--- src/rtl/div_arbiter_if.sv ---
// Requester and divider-side signal bundle for div_arbiter.
// slave is the arbiter view; master is the requester/divider view.
interface div_arbiter_if #(
  parameter int W = 16
);
  logic         req0;
  logic         req1;
  logic [W-1:0] dvd0;
  logic [W-1:0] dvd1;
  logic [W-1:0] dvs0;
  logic [W-1:0] dvs1;
  logic         gnt0;
  logic         gnt1;
  logic         rsp_vld0;
  logic         rsp_vld1;
  logic [W-1:0] quot;
  logic [W-1:0] rem;
  logic         dz;
  logic         err;
  logic         busy;
  logic         div_clr;
  logic         div_bgn;
  logic [W-1:0] div_dvd;
  logic [W-1:0] div_dvs;
  logic         div_fin;
  logic [W-1:0] div_quot;
  logic [W-1:0] div_rem;

  modport slave (
    input  req0, req1, dvd0, dvd1,
    input  dvs0, dvs1,
    input  div_fin, div_quot, div_rem,
    output gnt0, gnt1,
    output rsp_vld0, rsp_vld1,
    output quot, rem, dz, err, busy,
    output div_clr, div_bgn,
    output div_dvd, div_dvs
  );

  modport master (
    output req0, req1, dvd0, dvd1,
    output dvs0, dvs1,
    output div_fin, div_quot, div_rem,
    input  gnt0, gnt1,
    input  rsp_vld0, rsp_vld1,
    input  quot, rem, dz, err, busy,
    input  div_clr, div_bgn,
    input  div_dvd, div_dvs
  );
endinterface

--- src/rtl/div_arbiter.sv ---
// Round-robin arbiter sharing one sequential divider between two
// requesters, with divide-by-zero bypass and a WAIT watchdog.
module div_arbiter #(
  parameter int W   = 16,
  parameter int TMO = 64
) (
  input  logic         clk,
  input  logic         rst,
  div_arbiter_if.slave bus
);

  localparam int CW = $clog2(TMO + 1);

  localparam logic [2:0] IDLE = 3'd0;
  localparam logic [2:0] CLR  = 3'd1;
  localparam logic [2:0] LOAD = 3'd2;
  localparam logic [2:0] WAIT = 3'd3;
  localparam logic [2:0] RESP = 3'd4;

  logic [2:0]    state;
  logic          last;
  logic          owner;
  logic          zp;
  logic [CW-1:0] wd;

  logic          pick;
  logic [W-1:0]  dvd_c;
  logic [W-1:0]  dvs_c;

  always_comb begin
    pick  = (bus.req0 & bus.req1) ? ~last : bus.req1;
    dvd_c = pick ? bus.dvd1 : bus.dvd0;
    dvs_c = pick ? bus.dvs1 : bus.dvs0;
  end

  always_ff @(posedge clk or posedge rst) begin
    if (rst) begin
      state        <= IDLE;
      last         <= 1'b1;
      owner        <= 1'b0;
      zp           <= 1'b0;
      wd           <= '0;
      bus.gnt0     <= 1'b0;
      bus.gnt1     <= 1'b0;
      bus.rsp_vld0 <= 1'b0;
      bus.rsp_vld1 <= 1'b0;
      bus.quot     <= '0;
      bus.rem      <= '0;
      bus.dz       <= 1'b0;
      bus.err      <= 1'b0;
      bus.busy     <= 1'b0;
      bus.div_clr  <= 1'b0;
      bus.div_bgn  <= 1'b0;
      bus.div_dvd  <= '0;
      bus.div_dvs  <= '0;
    end else begin
      bus.gnt0     <= 1'b0;
      bus.gnt1     <= 1'b0;
      bus.rsp_vld0 <= 1'b0;
      bus.rsp_vld1 <= 1'b0;
      bus.div_clr  <= 1'b0;
      bus.div_bgn  <= 1'b0;
      case (state)
        IDLE: begin
          if (bus.req0 | bus.req1) begin
            owner       <= pick;
            last        <= pick;
            bus.gnt0    <= ~pick;
            bus.gnt1    <= pick;
            bus.div_dvd <= dvd_c;
            bus.div_dvs <= dvs_c;
            bus.busy    <= 1'b1;
            if (dvs_c == '0) begin
              zp    <= 1'b1;
              state <= RESP;
            end else begin
              bus.div_clr <= 1'b1;
              state       <= CLR;
            end
          end
        end
        CLR: begin
          bus.div_bgn <= 1'b1;
          state       <= LOAD;
        end
        LOAD: begin
          wd    <= '0;
          state <= WAIT;
        end
        WAIT: begin
          if (bus.div_fin) begin
            bus.quot     <= bus.div_quot;
            bus.rem      <= bus.div_rem;
            bus.dz       <= 1'b0;
            bus.err      <= 1'b0;
            bus.rsp_vld0 <= ~owner;
            bus.rsp_vld1 <= owner;
            state        <= RESP;
          end else if (wd == CW'(TMO - 1)) begin
            bus.quot     <= '0;
            bus.rem      <= '0;
            bus.dz       <= 1'b0;
            bus.err      <= 1'b1;
            bus.rsp_vld0 <= ~owner;
            bus.rsp_vld1 <= owner;
            state        <= RESP;
          end else begin
            wd <= wd + CW'(1);
          end
        end
        RESP: begin
          // Zero-divisor ops spend one extra RESP cycle so that
          // the response lands one cycle after the grant.
          if (zp) begin
            zp           <= 1'b0;
            bus.quot     <= '1;
            bus.rem      <= bus.div_dvd;
            bus.dz       <= 1'b1;
            bus.err      <= 1'b0;
            bus.rsp_vld0 <= ~owner;
            bus.rsp_vld1 <= owner;
          end else begin
            bus.busy <= 1'b0;
            state    <= IDLE;
          end
        end
        default: begin
          bus.busy <= 1'b0;
          state    <= IDLE;
        end
      endcase
    end
  end

endmodule
--- src/flat_wrapper.sv ---
// flat-port wrapper written by rule: the top's interface ports become plain ports
module div_arbiter_flat 
#(
  parameter int W   = 16,
  parameter int TMO = 64
)
  (clk, rst, bus_req0, bus_req1, bus_dvd0, bus_dvd1, bus_dvs0, bus_dvs1, bus_div_fin, bus_div_quot, bus_div_rem, bus_gnt0, bus_gnt1, bus_rsp_vld0, bus_rsp_vld1, bus_quot, bus_rem, bus_dz, bus_err, bus_busy, bus_div_clr, bus_div_bgn, bus_div_dvd, bus_div_dvs);
  div_arbiter_if #(.W(W)) bus_i ();
  input  logic clk;
  input  logic rst;
  input wire logic [$bits(bus_i.req0)-1:0] bus_req0;
  input wire logic [$bits(bus_i.req1)-1:0] bus_req1;
  input wire logic [$bits(bus_i.dvd0)-1:0] bus_dvd0;
  input wire logic [$bits(bus_i.dvd1)-1:0] bus_dvd1;
  input wire logic [$bits(bus_i.dvs0)-1:0] bus_dvs0;
  input wire logic [$bits(bus_i.dvs1)-1:0] bus_dvs1;
  input wire logic [$bits(bus_i.div_fin)-1:0] bus_div_fin;
  input wire logic [$bits(bus_i.div_quot)-1:0] bus_div_quot;
  input wire logic [$bits(bus_i.div_rem)-1:0] bus_div_rem;
  output wire logic [$bits(bus_i.gnt0)-1:0] bus_gnt0;
  output wire logic [$bits(bus_i.gnt1)-1:0] bus_gnt1;
  output wire logic [$bits(bus_i.rsp_vld0)-1:0] bus_rsp_vld0;
  output wire logic [$bits(bus_i.rsp_vld1)-1:0] bus_rsp_vld1;
  output wire logic [$bits(bus_i.quot)-1:0] bus_quot;
  output wire logic [$bits(bus_i.rem)-1:0] bus_rem;
  output wire logic [$bits(bus_i.dz)-1:0] bus_dz;
  output wire logic [$bits(bus_i.err)-1:0] bus_err;
  output wire logic [$bits(bus_i.busy)-1:0] bus_busy;
  output wire logic [$bits(bus_i.div_clr)-1:0] bus_div_clr;
  output wire logic [$bits(bus_i.div_bgn)-1:0] bus_div_bgn;
  output wire logic [$bits(bus_i.div_dvd)-1:0] bus_div_dvd;
  output wire logic [$bits(bus_i.div_dvs)-1:0] bus_div_dvs;
  assign bus_i.req0 = bus_req0;
  assign bus_i.req1 = bus_req1;
  assign bus_i.dvd0 = bus_dvd0;
  assign bus_i.dvd1 = bus_dvd1;
  assign bus_i.dvs0 = bus_dvs0;
  assign bus_i.dvs1 = bus_dvs1;
  assign bus_i.div_fin = bus_div_fin;
  assign bus_i.div_quot = bus_div_quot;
  assign bus_i.div_rem = bus_div_rem;
  assign bus_gnt0 = bus_i.gnt0;
  assign bus_gnt1 = bus_i.gnt1;
  assign bus_rsp_vld0 = bus_i.rsp_vld0;
  assign bus_rsp_vld1 = bus_i.rsp_vld1;
  assign bus_quot = bus_i.quot;
  assign bus_rem = bus_i.rem;
  assign bus_dz = bus_i.dz;
  assign bus_err = bus_i.err;
  assign bus_busy = bus_i.busy;
  assign bus_div_clr = bus_i.div_clr;
  assign bus_div_bgn = bus_i.div_bgn;
  assign bus_div_dvd = bus_i.div_dvd;
  assign bus_div_dvs = bus_i.div_dvs;
  div_arbiter #(.W(W), .TMO(TMO)) u_core (.clk(clk), .rst(rst), .bus(bus_i));
endmodule
--- config.mk ---
export PLATFORM = asap7
export DESIGN_NAME = div_arbiter_flat
export DESIGN_NICKNAME = d
export VERILOG_FILES = /design/src/rtl/div_arbiter_if.sv /design/src/rtl/div_arbiter.sv /design/src/flat_wrapper.sv
export SDC_FILE = /design/constraint.sdc
export NUM_CORES = 1
export LEC_CHECK = 0
export BUFFER_PORTS_ARGS = -buffer_cell BUFx2_ASAP7_75t_R
export CAP_MARGIN = 40
export CORE_AREA = 1 1 10.4 19.9
export CORNER = BC
export CTS_BUF_LIST = BUFx4_ASAP7_75t_R BUFx8_ASAP7_75t_R
export CTS_CLUSTER_DIAMETER = 40
export DETAILED_ROUTE_END_ITERATION = 16
export DIE_AREA = 0 0 11.4 20.9
export GPL_ROUTABILITY_DRIVEN = 1
export PLACE_DENSITY = 0.7
export SYNTH_ARGS = -nofsm -noshare
export SYNTH_HDL_FRONTEND = slang
export SYNTH_SLANG_ARGS = --single-unit
export TNS_END_PERCENT = 10
--- constraint.sdc ---
# times in ps, capacitances in fF
create_clock -name clk -period 815 [get_ports clk]
set_clock_uncertainty 20 [all_clocks]
set_input_delay 81.5 -clock clk [delete_from_list [all_inputs] [get_ports clk]]
set_output_delay 81.5 -clock clk [all_outputs]
set_load 2 [all_outputs]
# After elaboration in Yosys (flattened, before gate mapping)
# Cells that the tools add are included.
# word_totals
regBits,86
inputBits,101
output_inout_bits,73
# op_classes
addsub,1
n_eq_ne,12
muxes,49
n_bitwise,6
reduce_logical,12
# ops
operator,count
2-to-1 mux 16 bit,7
case mux 16 bit (2 select lines),2
2-to-1 mux 1 bit,25
logical NOT 16 bit,1
2-to-1 mux 3 bit,5
case mux 3 bit (5 select lines),1
AND reduction 3 bit,5
2-to-1 mux 7 bit,2
case mux 7 bit (2 select lines),1
case mux 1 bit (2 select lines),5
"adder 7 x 1 -> 7 bit, second input constant",1
"== test 7 x 6 -> 1 bit, second input constant",1
"== test 3 x 2 -> 1 bit, second input constant",2
"inequality test 2 x 1 -> 1 bit, second input constant",3
"inequality test 2 bit, second input constant",3
nonzero test 2 bit,3
inverter 1 bit,4
"== test 3 x 1 -> 1 bit, second input constant",1
"== test 3 bit, second input constant",1
logical NOT 3 bit,1
"inequality test 3 x 2 -> 1 bit, second input constant",1
case mux 1 bit (3 select lines),1
OR reduction 3 bit,1
AND reduction 2 bit,1
2 further kinds,2

# Logic depth before layout (Yosys ltp)
# depth
word_depth,7
depth_mapped,8

# Worst setup path after synthesis
# OpenSTA, ideal clock, no wires.
# synth_path
path_type,input-to-reg
start,input bus_req1
end,register u_core.bus.div_dvd[0] (netlist name)
setup_time_ps,15.2
t_arrival_ps,203.5
setup_slack_ps,576.3
stages,7
path_cell_list,INVx1 -> AO21x1 -> BUFx2 -> BUFx2 -> NAND2x1 -> OA211x2 -> AOI21x1
# synth_between
elab_chain_len,3
# synth_rtl
item,line_no,rtl
"start, declared",flat_wrapper.sv:12,input wire logic [$bits(bus_i.req1)-1:0] bus_req1;
AND 1 bit,div_arbiter.sv:31,pick = (bus.req0 & bus.req1) ? ~last : bus.req1;
2-to-1 mux 1 bit,div_arbiter.sv:31,
2-to-1 mux 16 bit,div_arbiter.sv:32,dvd_c = pick ? bus.dvd1 : bus.dvd0;
# Parallel ways exist; a longest one is shown, timed or not.
# A chain may end at the register's enable or synchronous reset.

# Final worst setup path
# layout_path
start,input bus_div_fin
end,register u_core.bus.err (netlist name)
# layout_between
elab_chain_len,2
# layout_rtl
item,line_no,rtl
"start, declared",flat_wrapper.sv:17,input wire logic [$bits(bus_i.div_fin)-1:0] bus_div_fin;
inequality test 3 x 2 -> 1 bit (no line) or 2-to-1 mux 1 bit (tied branches),--,
AND reduction 3 bit (no line) or case mux 1 bit (2 select lines) (tied branches),--,
# Parallel ways exist; a longest one is shown, timed or not.

==> qor.csv <==
metric,value,unit
Synth Register Bits,86,
Clock Tree Root,BUFx4,
# rows,69,
crit path max fanout,37,
CP Class,in2reg,
register area share after synthesis,0.475,
"top cells by area, synth","DFFASRHQNx1 47%, INVx1 7.9%, AO21x1 7.4%",
wire length per cell after detailed routing,1.76,µm
Port Buffers,173,
Reg2Reg Setup Slack,523,ps
Final Max Slew Viols,0,
DRT Pass-1 Iters,4,
CTS tree,done,
largest stage delay on the critical path,53,ps
warnings from Yosys,1,
setup TNS,0,ps
CTS Sinks,86,
Worst Hold Class,reg2reg,
synthesis-to-finish area growth,29.1,%
worst slew pin tran,108,ps
Placer Congestion,0.613,
IO Pins,174,
R2R Path End,u_core.bus.err,
WP data arrival,312,ps
vias in the first global route,5076,
Clock transition at path regs,19,ps
Slew HR,0.662,
placed cells,892,
Post-DRT Antenna Nets,0,
Nets,867,
Peak VDD IR,1.94,mV
Die H,20.9,µm
asr flop ratio synth,1.00,
share of layout cells above drive strength 1,0.390,
top-area cell type share of the netlist area,0.475,
first-pass GRT wire length,2530,µm
Tmin final,298,ps
status,completed,
total global routing overflow,0,
Placement Cell Area,86.8,µm²
PostCTS Resize Cnt,0,
Reg2Reg Launch Point,u_core.wd[0],
die area,238,µm²
"critical path, cell by cell","BUFx2, INVx1, OA31x2, OA21x2, INVx4, OA21x2",
RSZ-0062 raised after global routing,no,
finished layout cell area,88.6,µm²
Syn Area/Cell,0.132,µm²
# DRC,0,
GRT Overall Usage,0.0832,
Final setup viols,0,
Clock Tree Buf Depth,2,
clock insertion delay at the later pin of the skew report,48,ps
R2R cell count,5,
Crit path required time,829,ps
Mapped Cells,522,
Routed WL,1590,µm
Hold Crit Depth,1,
fin cells,908,
M3 Resource Use GR,0.173,
fmax,3.35,GHz
dpl hpwl,1260,µm
Die Wd,11.4,µm
Initial Util,0.394,
MaxCap Viol Count,0,
H-tree depth,3,
number of setup buffers added after CTS,0,
largest net degree at the start of global routing,55,
number of vias per cell,5.76,
crit start category,input port,
Leak Pwr,42.7,nW
Core Area,174,µm²
Most used DFF post-synth,DFFASRHQNx1,
CTS Hold Bufs,0,
period utilization,0.366,
Critical Path Most Common Cell,OA21x2,
routing usage on M4,0.0292,
"Most Used Layer, Global Route",M3,
CTS buffer count,9,
Via Count,5229,
"Hold Vio Cnt, Final",0,
post-synth top area cell,DFFASRHQNx1,
"slowest stage cell, crit path",OA21x2,
drt initial violations,167,
hold worst-path end,u_core.wd[6],
Inserted Diodes,0,
mapped cell area,68.6,µm²
"Distinct cells, synth",27,
Setup crit end kind,flop,
Worst Min Path Start,u_core.wd[6],
P per Cell Area,8520,nW/µm²
M2 Use GR,0.165,
-- layout by cell type, fill, tap and decap left out, drive strengths merged --
cell type and instances:
OA31 1, OAI21 4, NOR2 3, OR5 1
AO21 84, OR3 7, AO32 1, OR2 2
AOI21 34, DFFASRHQN 86, TIEHI 86, INV 129
OR4 8, AND3 23, XOR2 1, AND2 37
BUF 189, AO221 1, NAND2 33, AND4 2
OA21 5, OA211 32, AO22 1
-- per-layer routing --
metal | share of wire | wire, µm | vias to the layer above
M1 | - | - | 2068
M2 | 0.35 | 554 | 2783
M3 | 0.50 | 795 | 305
M4 | 0.090 | 144 | 73
M5 | 0.062 | 99 | 0
M6 | 0 | 0 | 0
M7 | 0 | 0 | -
-- area by class of cell --
type                            instances  area (µm²)
Fill cell                             982        85.5
Sequential cell                        86        32.6
Multi-Input combinational cell        280        27.5
Timing Repair Buffer                  178        13.7
Inverter                              125        5.53
Tap cell                              138        4.02
Tie cell                               86        3.76
Clock buffer                           11        1.20
Clock inverter                          4       0.277
-- worst max-delay path: cells and delay by family --
kind                   cells  cell delay, ps
buffers and inverters      3             102
AO/OA/AOI/OAI              3             107
-- synth_stat cells (all sizes together), types with 2 or more instances --
cell type	number
AND2	37
AND3	23
AND4	2
AO21	84
AOI21	34
BUF	30
DFFASRHQN	86
INV	125
NAND2	33
NOR2	3
OA21	5
OA211	32
OAI21	4
OR2	2
OR3	7
OR4	8
-- where the power goes --
group / switching, mW / total [mW] / internal (mW)
Sequential: 0.0418 / 0.283 / 0.241
Combinational: 0.193 / 0.382 / 0.189
Clock: 0.0526 / 0.0896 / 0.0369
-- worst max-delay path by stage --
stage / from / end / cells after the start
floorplan: rst / u_core.last / 1
global placement: bus_div_fin / u_core.bus.err / 6
detailed placement: bus_div_fin / u_core.bus.err / 6
CTS: bus_div_fin / u_core.bus.err / 6
global route: bus_div_fin / u_core.bus.err / 6
finish: bus_div_fin / u_core.bus.err / 6
-- kinds of logic (layout without fill, tap and decap cells) --
| logic type | Yosys count | after routing | synth area share |
|---|---|---|---|
| compound gates | 163 | 163 | 0.248 |
| xor+xnor | 1 | 1 | 0.00234 |
| buf+inv | 155 | 318 | 0.124 |
| flops | 86 | 86 | 0.475 |
| other cells | 1 | 86 | 0.000637 |
| simple gates | 116 | 116 | 0.150 |
-- registers in the layout (all words and copies together) (netlist names), 3 cells and up --
name and count:
u_core.bus.rem 16, u_core.wd 7, u_core.state 3, u_core.bus.quot 16, u_core.bus.div_dvs 16, u_core.bus.div_dvd 16
-- through the flow --
step           power, mW  setup slack, ps  hold WS, ps   util
2_1_floorplan      0.579              488         15.7      -
3_3_place_gp       0.670              476         16.7  0.495
3_5_place_dp       0.673              474         17.2  0.499
4_1_cts            0.761              525         17.3  0.507
5_1_grt            0.786              510         18.8  0.509
6_report           0.754              517         17.1  0.509
No activity file was read; power rests on OpenSTA's default activity.
